==> src/rtl/m68k_bus_initiator_if.sv <==
// Bundles the request-side handshake and the 68000-style bus pins of the
// bus initiator. The "master" modport is the initiator itself; the "slave"
// modport is everything around it (requester plus chipset).
//
// Handshake: the requester raises req with the address, direction, byte
// enables and write data stable. The request is taken on the first clk edge
// where req=1 and busy=0, and busy rises on that edge. While busy=1, req is
// ignored and nothing is queued. The transfer ends with a one-clk done pulse,
// with busy already low. err is valid together with done (1 = DTACK timeout).
// rdata holds the data of the last read that completed without error.
interface m68k_bus_initiator_if;
  logic        req;
  logic [22:0] req_addr;
  logic        req_we;
  logic        req_uds;
  logic        req_lds;
  logic [15:0] req_wdata;
  logic        busy;
  logic        done;
  logic        err;
  logic [15:0] rdata;
  logic [22:0] cpu_address;
  logic [15:0] cpu_data_out;
  logic [15:0] cpu_data_in;
  logic        _cpu_as;
  logic        _cpu_uds;
  logic        _cpu_lds;
  logic        cpu_r_w;
  logic        _cpu_dtack;

  modport master (
    input  req, req_addr, req_we, req_uds, req_lds, req_wdata,
    input  cpu_data_in, _cpu_dtack,
    output busy, done, err, rdata,
    output cpu_address, cpu_data_out, _cpu_as, _cpu_uds, _cpu_lds, cpu_r_w
  );

  modport slave (
    output req, req_addr, req_we, req_uds, req_lds, req_wdata,
    output cpu_data_in, _cpu_dtack,
    input  busy, done, err, rdata,
    input  cpu_address, cpu_data_out, _cpu_as, _cpu_uds, _cpu_lds, cpu_r_w
  );
endinterface

==> src/rtl/m68k_bus_initiator.sv <==
// Single-transfer 68000 bus initiator. A request is latched on any clk edge,
// then the bus phases advance only on clk7_en ticks. Reads assert the data
// strobes together with AS; writes assert them one tick later so the write
// data is settled first. DTACK is sampled only on clk7_en ticks in WAIT and
// an 8-bit counter aborts the cycle after TIMEOUT unacknowledged ticks.
// Every bus pin is a register, so strobes can only move on ticks or reset.
module m68k_bus_initiator #(
  parameter int TIMEOUT = 255
) (
  input  logic                 clk,
  input  logic                 reset_n,
  input  logic                 clk7_en,
  m68k_bus_initiator_if.master bus,
  output logic [2:0]           dbg_state
);

  typedef enum logic [2:0] {
    IDLE   = 3'd0,
    ADDR   = 3'd1,
    ASSERT = 3'd2,
    DATA   = 3'd3,
    WAIT   = 3'd4,
    LATCH  = 3'd5,
    END    = 3'd6
  } state_t;

  localparam logic [7:0] TIMEOUT_CNT = 8'(TIMEOUT);

  state_t      state_q, state_d;
  logic        we_q, we_d, uds_q, uds_d, lds_q, lds_d;
  logic        busy_q, busy_d, done_q, done_d, err_q, err_d;
  logic        errf_q, errf_d;
  logic [7:0]  tcnt_q, tcnt_d;
  logic [15:0] rdata_q, rdata_d, dout_q, dout_d;
  logic [22:0] addr_q, addr_d;
  logic        as_n_q, as_n_d, uds_n_q, uds_n_d, lds_n_q, lds_n_d;
  logic        rw_q, rw_d;

  assign bus.busy         = busy_q;
  assign bus.done         = done_q;
  assign bus.err          = err_q;
  assign bus.rdata        = rdata_q;
  assign bus.cpu_address  = addr_q;
  assign bus.cpu_data_out = dout_q;
  assign bus._cpu_as      = as_n_q;
  assign bus._cpu_uds     = uds_n_q;
  assign bus._cpu_lds     = lds_n_q;
  assign bus.cpu_r_w      = rw_q;
  assign dbg_state        = state_q;

  // State register.
  always_ff @(posedge clk or negedge reset_n) begin
    if (!reset_n) state_q <= IDLE;
    else          state_q <= state_d;
  end

  // Next state and next values of every datapath/bus register.
  always_comb begin
    state_d = state_q;
    we_d    = we_q;
    uds_d   = uds_q;
    lds_d   = lds_q;
    busy_d  = busy_q;
    done_d  = 1'b0;
    err_d   = err_q;
    errf_d  = errf_q;
    tcnt_d  = tcnt_q;
    rdata_d = rdata_q;
    dout_d  = dout_q;
    addr_d  = addr_q;
    as_n_d  = as_n_q;
    uds_n_d = uds_n_q;
    lds_n_d = lds_n_q;
    rw_d    = rw_q;
    case (state_q)
      IDLE: begin
        // Acceptance is not tick-qualified; the address phase waits instead.
        if (bus.req) begin
          we_d   = bus.req_we;
          uds_d  = bus.req_uds;
          lds_d  = bus.req_lds;
          addr_d = bus.req_addr;
          if (bus.req_we) dout_d = bus.req_wdata;
          rw_d    = ~bus.req_we;
          busy_d  = 1'b1;
          state_d = ADDR;
        end
      end
      ADDR: begin
        if (clk7_en) begin
          as_n_d = 1'b0;
          if (!we_q) begin
            uds_n_d = ~uds_q;
            lds_n_d = ~lds_q;
          end
          state_d = ASSERT;
        end
      end
      ASSERT: begin
        if (clk7_en) begin
          if (we_q) begin
            uds_n_d = ~uds_q;
            lds_n_d = ~lds_q;
            state_d = DATA;
          end else begin
            state_d = WAIT;
          end
        end
      end
      DATA: begin
        if (clk7_en) state_d = WAIT;
      end
      WAIT: begin
        if (clk7_en) begin
          if (!bus._cpu_dtack) begin
            state_d = LATCH;
          end else if (tcnt_q == TIMEOUT_CNT) begin
            errf_d  = 1'b1;
            as_n_d  = 1'b1;
            uds_n_d = 1'b1;
            lds_n_d = 1'b1;
            state_d = END;
          end else begin
            tcnt_d = tcnt_q + 8'd1;
          end
        end
      end
      LATCH: begin
        if (clk7_en) begin
          if (!we_q) rdata_d = bus.cpu_data_in;
          as_n_d  = 1'b1;
          uds_n_d = 1'b1;
          lds_n_d = 1'b1;
          state_d = END;
        end
      end
      END: begin
        if (clk7_en) begin
          rw_d    = 1'b1;
          busy_d  = 1'b0;
          done_d  = 1'b1;
          err_d   = errf_q;
          errf_d  = 1'b0;
          tcnt_d  = 8'd0;
          state_d = IDLE;
        end
      end
      default: state_d = IDLE;
    endcase
  end

  // Datapath and bus pin registers; reset releases every strobe at once.
  always_ff @(posedge clk or negedge reset_n) begin
    if (!reset_n) begin
      we_q    <= 1'b0;
      uds_q   <= 1'b0;
      lds_q   <= 1'b0;
      busy_q  <= 1'b0;
      done_q  <= 1'b0;
      err_q   <= 1'b0;
      errf_q  <= 1'b0;
      tcnt_q  <= 8'd0;
      rdata_q <= 16'd0;
      dout_q  <= 16'd0;
      addr_q  <= 23'd0;
      as_n_q  <= 1'b1;
      uds_n_q <= 1'b1;
      lds_n_q <= 1'b1;
      rw_q    <= 1'b1;
    end else begin
      we_q    <= we_d;
      uds_q   <= uds_d;
      lds_q   <= lds_d;
      busy_q  <= busy_d;
      done_q  <= done_d;
      err_q   <= err_d;
      errf_q  <= errf_d;
      tcnt_q  <= tcnt_d;
      rdata_q <= rdata_d;
      dout_q  <= dout_d;
      addr_q  <= addr_d;
      as_n_q  <= as_n_d;
      uds_n_q <= uds_n_d;
      lds_n_q <= lds_n_d;
      rw_q    <= rw_d;
    end
  end

endmodule

==> src/flat_wrapper.sv <==
// flat-port wrapper written by rule: the top's interface ports become plain ports
module m68k_bus_initiator_flat 
#(
  parameter int TIMEOUT = 255
)
  (clk, reset_n, clk7_en, dbg_state, bus_req, bus_req_addr, bus_req_we, bus_req_uds, bus_req_lds, bus_req_wdata, bus_cpu_data_in, bus__cpu_dtack, bus_busy, bus_done, bus_err, bus_rdata, bus_cpu_address, bus_cpu_data_out, bus__cpu_as, bus__cpu_uds, bus__cpu_lds, bus_cpu_r_w);
  m68k_bus_initiator_if bus_i ();
  input  logic clk;
  input  logic reset_n;
  input  logic clk7_en;
  output logic [2:0] dbg_state;
  input wire logic [$bits(bus_i.req)-1:0] bus_req;
  input wire logic [$bits(bus_i.req_addr)-1:0] bus_req_addr;
  input wire logic [$bits(bus_i.req_we)-1:0] bus_req_we;
  input wire logic [$bits(bus_i.req_uds)-1:0] bus_req_uds;
  input wire logic [$bits(bus_i.req_lds)-1:0] bus_req_lds;
  input wire logic [$bits(bus_i.req_wdata)-1:0] bus_req_wdata;
  input wire logic [$bits(bus_i.cpu_data_in)-1:0] bus_cpu_data_in;
  input wire logic [$bits(bus_i._cpu_dtack)-1:0] bus__cpu_dtack;
  output wire logic [$bits(bus_i.busy)-1:0] bus_busy;
  output wire logic [$bits(bus_i.done)-1:0] bus_done;
  output wire logic [$bits(bus_i.err)-1:0] bus_err;
  output wire logic [$bits(bus_i.rdata)-1:0] bus_rdata;
  output wire logic [$bits(bus_i.cpu_address)-1:0] bus_cpu_address;
  output wire logic [$bits(bus_i.cpu_data_out)-1:0] bus_cpu_data_out;
  output wire logic [$bits(bus_i._cpu_as)-1:0] bus__cpu_as;
  output wire logic [$bits(bus_i._cpu_uds)-1:0] bus__cpu_uds;
  output wire logic [$bits(bus_i._cpu_lds)-1:0] bus__cpu_lds;
  output wire logic [$bits(bus_i.cpu_r_w)-1:0] bus_cpu_r_w;
  assign bus_i.req = bus_req;
  assign bus_i.req_addr = bus_req_addr;
  assign bus_i.req_we = bus_req_we;
  assign bus_i.req_uds = bus_req_uds;
  assign bus_i.req_lds = bus_req_lds;
  assign bus_i.req_wdata = bus_req_wdata;
  assign bus_i.cpu_data_in = bus_cpu_data_in;
  assign bus_i._cpu_dtack = bus__cpu_dtack;
  assign bus_busy = bus_i.busy;
  assign bus_done = bus_i.done;
  assign bus_err = bus_i.err;
  assign bus_rdata = bus_i.rdata;
  assign bus_cpu_address = bus_i.cpu_address;
  assign bus_cpu_data_out = bus_i.cpu_data_out;
  assign bus__cpu_as = bus_i._cpu_as;
  assign bus__cpu_uds = bus_i._cpu_uds;
  assign bus__cpu_lds = bus_i._cpu_lds;
  assign bus_cpu_r_w = bus_i.cpu_r_w;
  m68k_bus_initiator #(.TIMEOUT(TIMEOUT)) u_core (.clk(clk), .reset_n(reset_n), .clk7_en(clk7_en), .bus(bus_i), .dbg_state(dbg_state));
endmodule
==> config.mk <==
export PLATFORM = asap7
export DESIGN_NAME = m68k_bus_initiator_flat
export DESIGN_NICKNAME = d
export VERILOG_FILES = /design/src/rtl/m68k_bus_initiator_if.sv /design/src/rtl/m68k_bus_initiator.sv /design/src/flat_wrapper.sv
export SDC_FILE = /design/constraint.sdc
export NUM_CORES = 1
export LEC_CHECK = 0
export BUFFER_PORTS_ARGS = -buffer_cell BUFx3_ASAP7_75t_R
export CAP_MARGIN = 0
export CORE_ASPECT_RATIO = 1.2
export CORE_UTILIZATION = 40
export CORNER = BC
export DETAILED_ROUTE_END_ITERATION = 7
export PLACE_DENSITY = 0.76
export SYNTH_ARGS = -nofsm -noshare
export SYNTH_HDL_FRONTEND = slang
export SYNTH_SLANG_ARGS = --single-unit
==> constraint.sdc <==
# times in ps, capacitances in fF
create_clock -name clk -period 170 [get_ports clk]
set_input_delay 8.5 -clock clk [delete_from_list [all_inputs] [get_ports clk]]
set_output_delay 8.5 -clock clk [all_outputs]
set_load 5 [all_outputs]
==> metrics.md <==
| Metric | Value |
|---|---|
| Boundary Pins | `128` |
| Initial Utilization | `41.3%` |
| Mean instance size in the synthesized netlist | `0.145 sq um` |
| Area overhead of the layout relative to synthesis | `73.2%` |
| TritonCTS clock tree | `built` |
| Minimum setup slack after placement | `-11.5 ps` |
| Crit path required time | `203 ps` |
| Post-placement cell area | `71.6 sq um` |
| Relative max-transition margin | `64.3%` |
| Max-slew violation count | `0` |
| Cell-by-cell listing of the critical path | `OR5x1 > OR3x4 > AO221x1 > AOI22x1` |
| Category of the worst setup path capture point | `flop` |
| Overflow after GRT | `0` |
| Post-Synthesis Cell Area | `51.8 sq um` |
| TritonCTS Buffers | `9` |
| Synthesized-area fraction occupied by ao, oa, aoi and oai cells | `17.5%` |
| Row cnt | `45` |
| Basic-gate share of the synthesized area counting and, or, nand and nor cells | `16.4%` |
| Routed wire length | `1.50 mm` |
| Worst-case setup margin in the final layout | `-13.1 ps` |
| Final weighted congestion in routability-driven placement | `0.517` |
| Post-synthesis share of cell area spent on xor and xnor gates | `0.929%` |
| Detail-routed net length per standard cell | `1.75 um` |
| Clock tree root buffer cell | `BUFx4` |
| Cells taking the most area after synthesis | `DFFASRHQNx1, AO21x1, INVx1, AND2x2, OA21x2` |
| Number of storage elements in the synthesis netlist | `77` |
| Die span in x | `12.4 um` |
| Skew-Pair Late Insertion Delay | `47 ps` |
| Number of global-route vias before repair | `4654` |
| Layout Utilization | `71.6%` |
| Max IR drop VDD | `17.8 mV` |
| Count of endpoints failing setup in the final report | `68` |
| Biggest cell delay along the critical path | `46 ps` |
| Time the worst path needs with I/O delays and setup | `183 ps` |
| Average via count per standard cell | `5.71` |
| Maximum Capacitance Violations | `0` |
| Die footprint | `179 sq um` |
| Gate count after technology mapping | `357` |
| Failing checks | `setup timing` |
| Cell leakage power | `52.7 nW` |
| Most numerous cell types in the synthesized netlist | `DFFASRHQNx1, INVx1, AO21x1` |
| Total iterations of the first detailed-routing run | `4` |
| Maximum clock insertion buffer count | `2` |
| First-pass GRT wire length | `2.21 mm` |
| Proportion of synthesized chip area in sequential cells | `56.3%` |
| Layout filler cell count | `558` |
| Clock H-tree levels | `3` |
| Number of DRC markers after the initial detailed-route iteration | `80` |
| Final-stage net count | `824` |
| Most numerous cell in the Yosys netlist | `DFFASRHQNx1` |
| Total number of yosys warnings | `1` |
| Dominant combinational cell family by area after synthesis | `compound AO/OA/AOI/OAI gates` |
| Fraction of post-synthesis cell area in the top cell type by area | `56.3%` |
| Total power divided by cell area | `48100 mW/mm^2` |
| Cell taking the most area after synthesis | `DFFASRHQNx1` |
| Arrival time reported for the critical path endpoint | `216 ps` |
| Path type of the worst setup path | `reg -> reg` |
| Status | `finished, violations left` |
| Final hold violation count | `0` |
| Fraction of synthesis flops using an asynchronous set or reset pin | `100%` |
| Detailed-placement wirelength estimate | `907 um` |
| Arithmetic-cell share of the synthesized area counting full adders, half adders and majority gates | `0%` |
| Vert. Die Dim | `14.5 um` |
| Top achievable clock speed | `5460 MHz` |
| Clk slew on worst S/H paths | `19 ps` |
| Actual slew at the worst max-slew pin | `114 ps` |
| Cell type of the slowest stage on the worst timing path | `OR5x1` |
| Post-Layout Inst Area | `89.7 sq um` |
| Post-route DRC violation count | `0` |
| Placeable core region | `125 sq um` |
| Primary flip-flop cell chosen by synthesis mapping | `DFFASRHQNx1` |
| Largest net degree at the start of global routing | `33` |
| Via count | `4887` |
| Total of buffers placed on input and output ports | `127` |
| Max Clock Skew | `3.44 ps` |
| TritonCTS sink count | `77` |
| Number of distinct library cell variants in the gate-level netlist after synthesis | `29` |
| Total track usage | `9.51%` |
| Fraction of the cycle the final worst path needs | `108%` |
| Layout cell share with drive strength beyond 1 | `56.4%` |
| Count of nets left with antenna violations after detail routing | `0` |
| Worst Hold Class | `in -> reg` |
| Final non-filler cell total | `856` |
| Crit Path Max Fanout | `5` |
| Unrepaired setup endpoints after global routing | `yes` |
| Cell count after placement | `675` |
| Startpoint class of the critical path | `flop` |
| Ant diodes | `0` |
-- critical path: cells and delay by family (launching register included) --
family,cells,cell delay (ps)
flops,1,44
simple gates,2,83
compound gates,2,41
-- layout by cell type, fill, tap and decap left out, types with 2 or more instances in the layout --
master / count
INVx1: 70
OR2x2: 5
NAND2x1: 10
DFFASRHQNx1: 77
AND3x1: 22
BUFx12f: 6
OR5x1: 3
BUFx8: 3
BUFx2: 143
BUFx6f: 14
OA21x2: 23
INVx2: 3
NAND2x2: 12
AOI21x1: 2
AO21x1: 50
AND2x4: 20
BUFx3: 168
BUFx4: 9
BUFx4f: 2
XOR2x2: 3
OR3x4: 2
OAI21x1: 7
AND4x1: 2
AOI22x1: 3
BUFx12: 3
AND2x2: 9
OR3x1: 4
TIEHIx1: 77
-- registers in the layout, indices dropped and copies added, names as in the netlist --
signal / count
u_core.bus.busy: 1
u_core.uds_q: 1
u_core.bus.cpu_address: 23
u_core.errf_q: 1
u_core.bus._cpu_lds: 1
u_core.bus.cpu_data_out: 16
u_core.bus.done: 1
u_core.tcnt_q: 8
u_core.we_q: 1
u_core.lds_q: 1
u_core.dbg_state: 3
u_core.bus.cpu_r_w: 1
u_core.bus.err: 1
u_core.bus._cpu_as: 1
u_core.bus.rdata: 16
u_core.bus._cpu_uds: 1
-- area by class of cell --
| class | instances | area, sq um | area share [%] |
|---|---|---|---|
| tie | 77 | 3.37 | 3.75 |
| timing repair buffer | 333 | 29.0 | 32.3 |
| inverter | 75 | 3.44 | 3.83 |
| clock inverter | 1 | 0.0729 | 0.0812 |
| sequential | 77 | 29.2 | 32.5 |
| multi-input combinational | 188 | 19.9 | 22.2 |
| clock buffer | 15 | 2.14 | 2.39 |
| tap | 90 | 2.62 | 2.92 |
-- worst paths after layout --
check	startpoint	slack [ps]	depth (start not counted)	to
worst max-delay path	u_core.tcnt_q[3]	-13	4	u_core.bus._cpu_lds
worst min-delay path	clk7_en	3	4	u_core.tcnt_q[0]
worst max register to register	u_core.tcnt_q[3]	-13	4	u_core.bus._cpu_lds
worst min register to register	u_core.bus._cpu_uds	40	1	u_core.bus._cpu_uds
max in group asynchronous	reset_n	87	5	u_core.bus._cpu_as
min in group asynchronous	reset_n	8	5	u_core.bus.cpu_address[6]
-- per-layer routing --
layer	wire length, um	vias to the layer above	global-route usage (%)	part of all wire (%)
M6	0	0	0	0
M7	0	-	0	0
M4	161	77	2.82	11
M3	775	353	19.6	52
M5	69	0	3.49	4.6
M2	494	2593	20.6	33
M1	-	1864	-	-
-- kinds of logic after synthesis --
family                 Yosys count
flip-flops                      77
buffers and inverters           91
XOR/XNOR                         3
AO/OA/AOI/OAI                   91
AND/OR/NAND/NOR                 94
other                            1
-- power by group --
group	total [mW]	internal (mW)	switching, mW
Sequential	1.28	1.11	0.170
Clock	0.560	0.326	0.233
Combinational	2.48	1.23	1.25
-- repair_timing --
| item | 4_1_cts | 5_1_grt |
|---|---|---|
| cloned | 0 | 9 |
| gates resized for setup | 8 | 63 |
| hold buffers | 140 | 2 |
| setup buffers | 4 | 10 |
| pin swaps | 12 | 38 |
| setup endpoints to repair | 64 | 63 |
| endpoints found under the hold margin | 96 | 2 |
-- through the flow --
step / TNS (ps) / power, mW / hold WS (ps)
final: -446 / 4.31 / 2.61
after global routing: -614 / 4.43 / 0.0297
after CTS: -107 / 4.07 / -1.34
after detailed placement: -344 / 3.40 / 23.2
after global placement: -184 / 3.38 / 21.5
after floorplan: -90.1 / 2.68 / -17.3
Power figures use the tool's default switching activity.
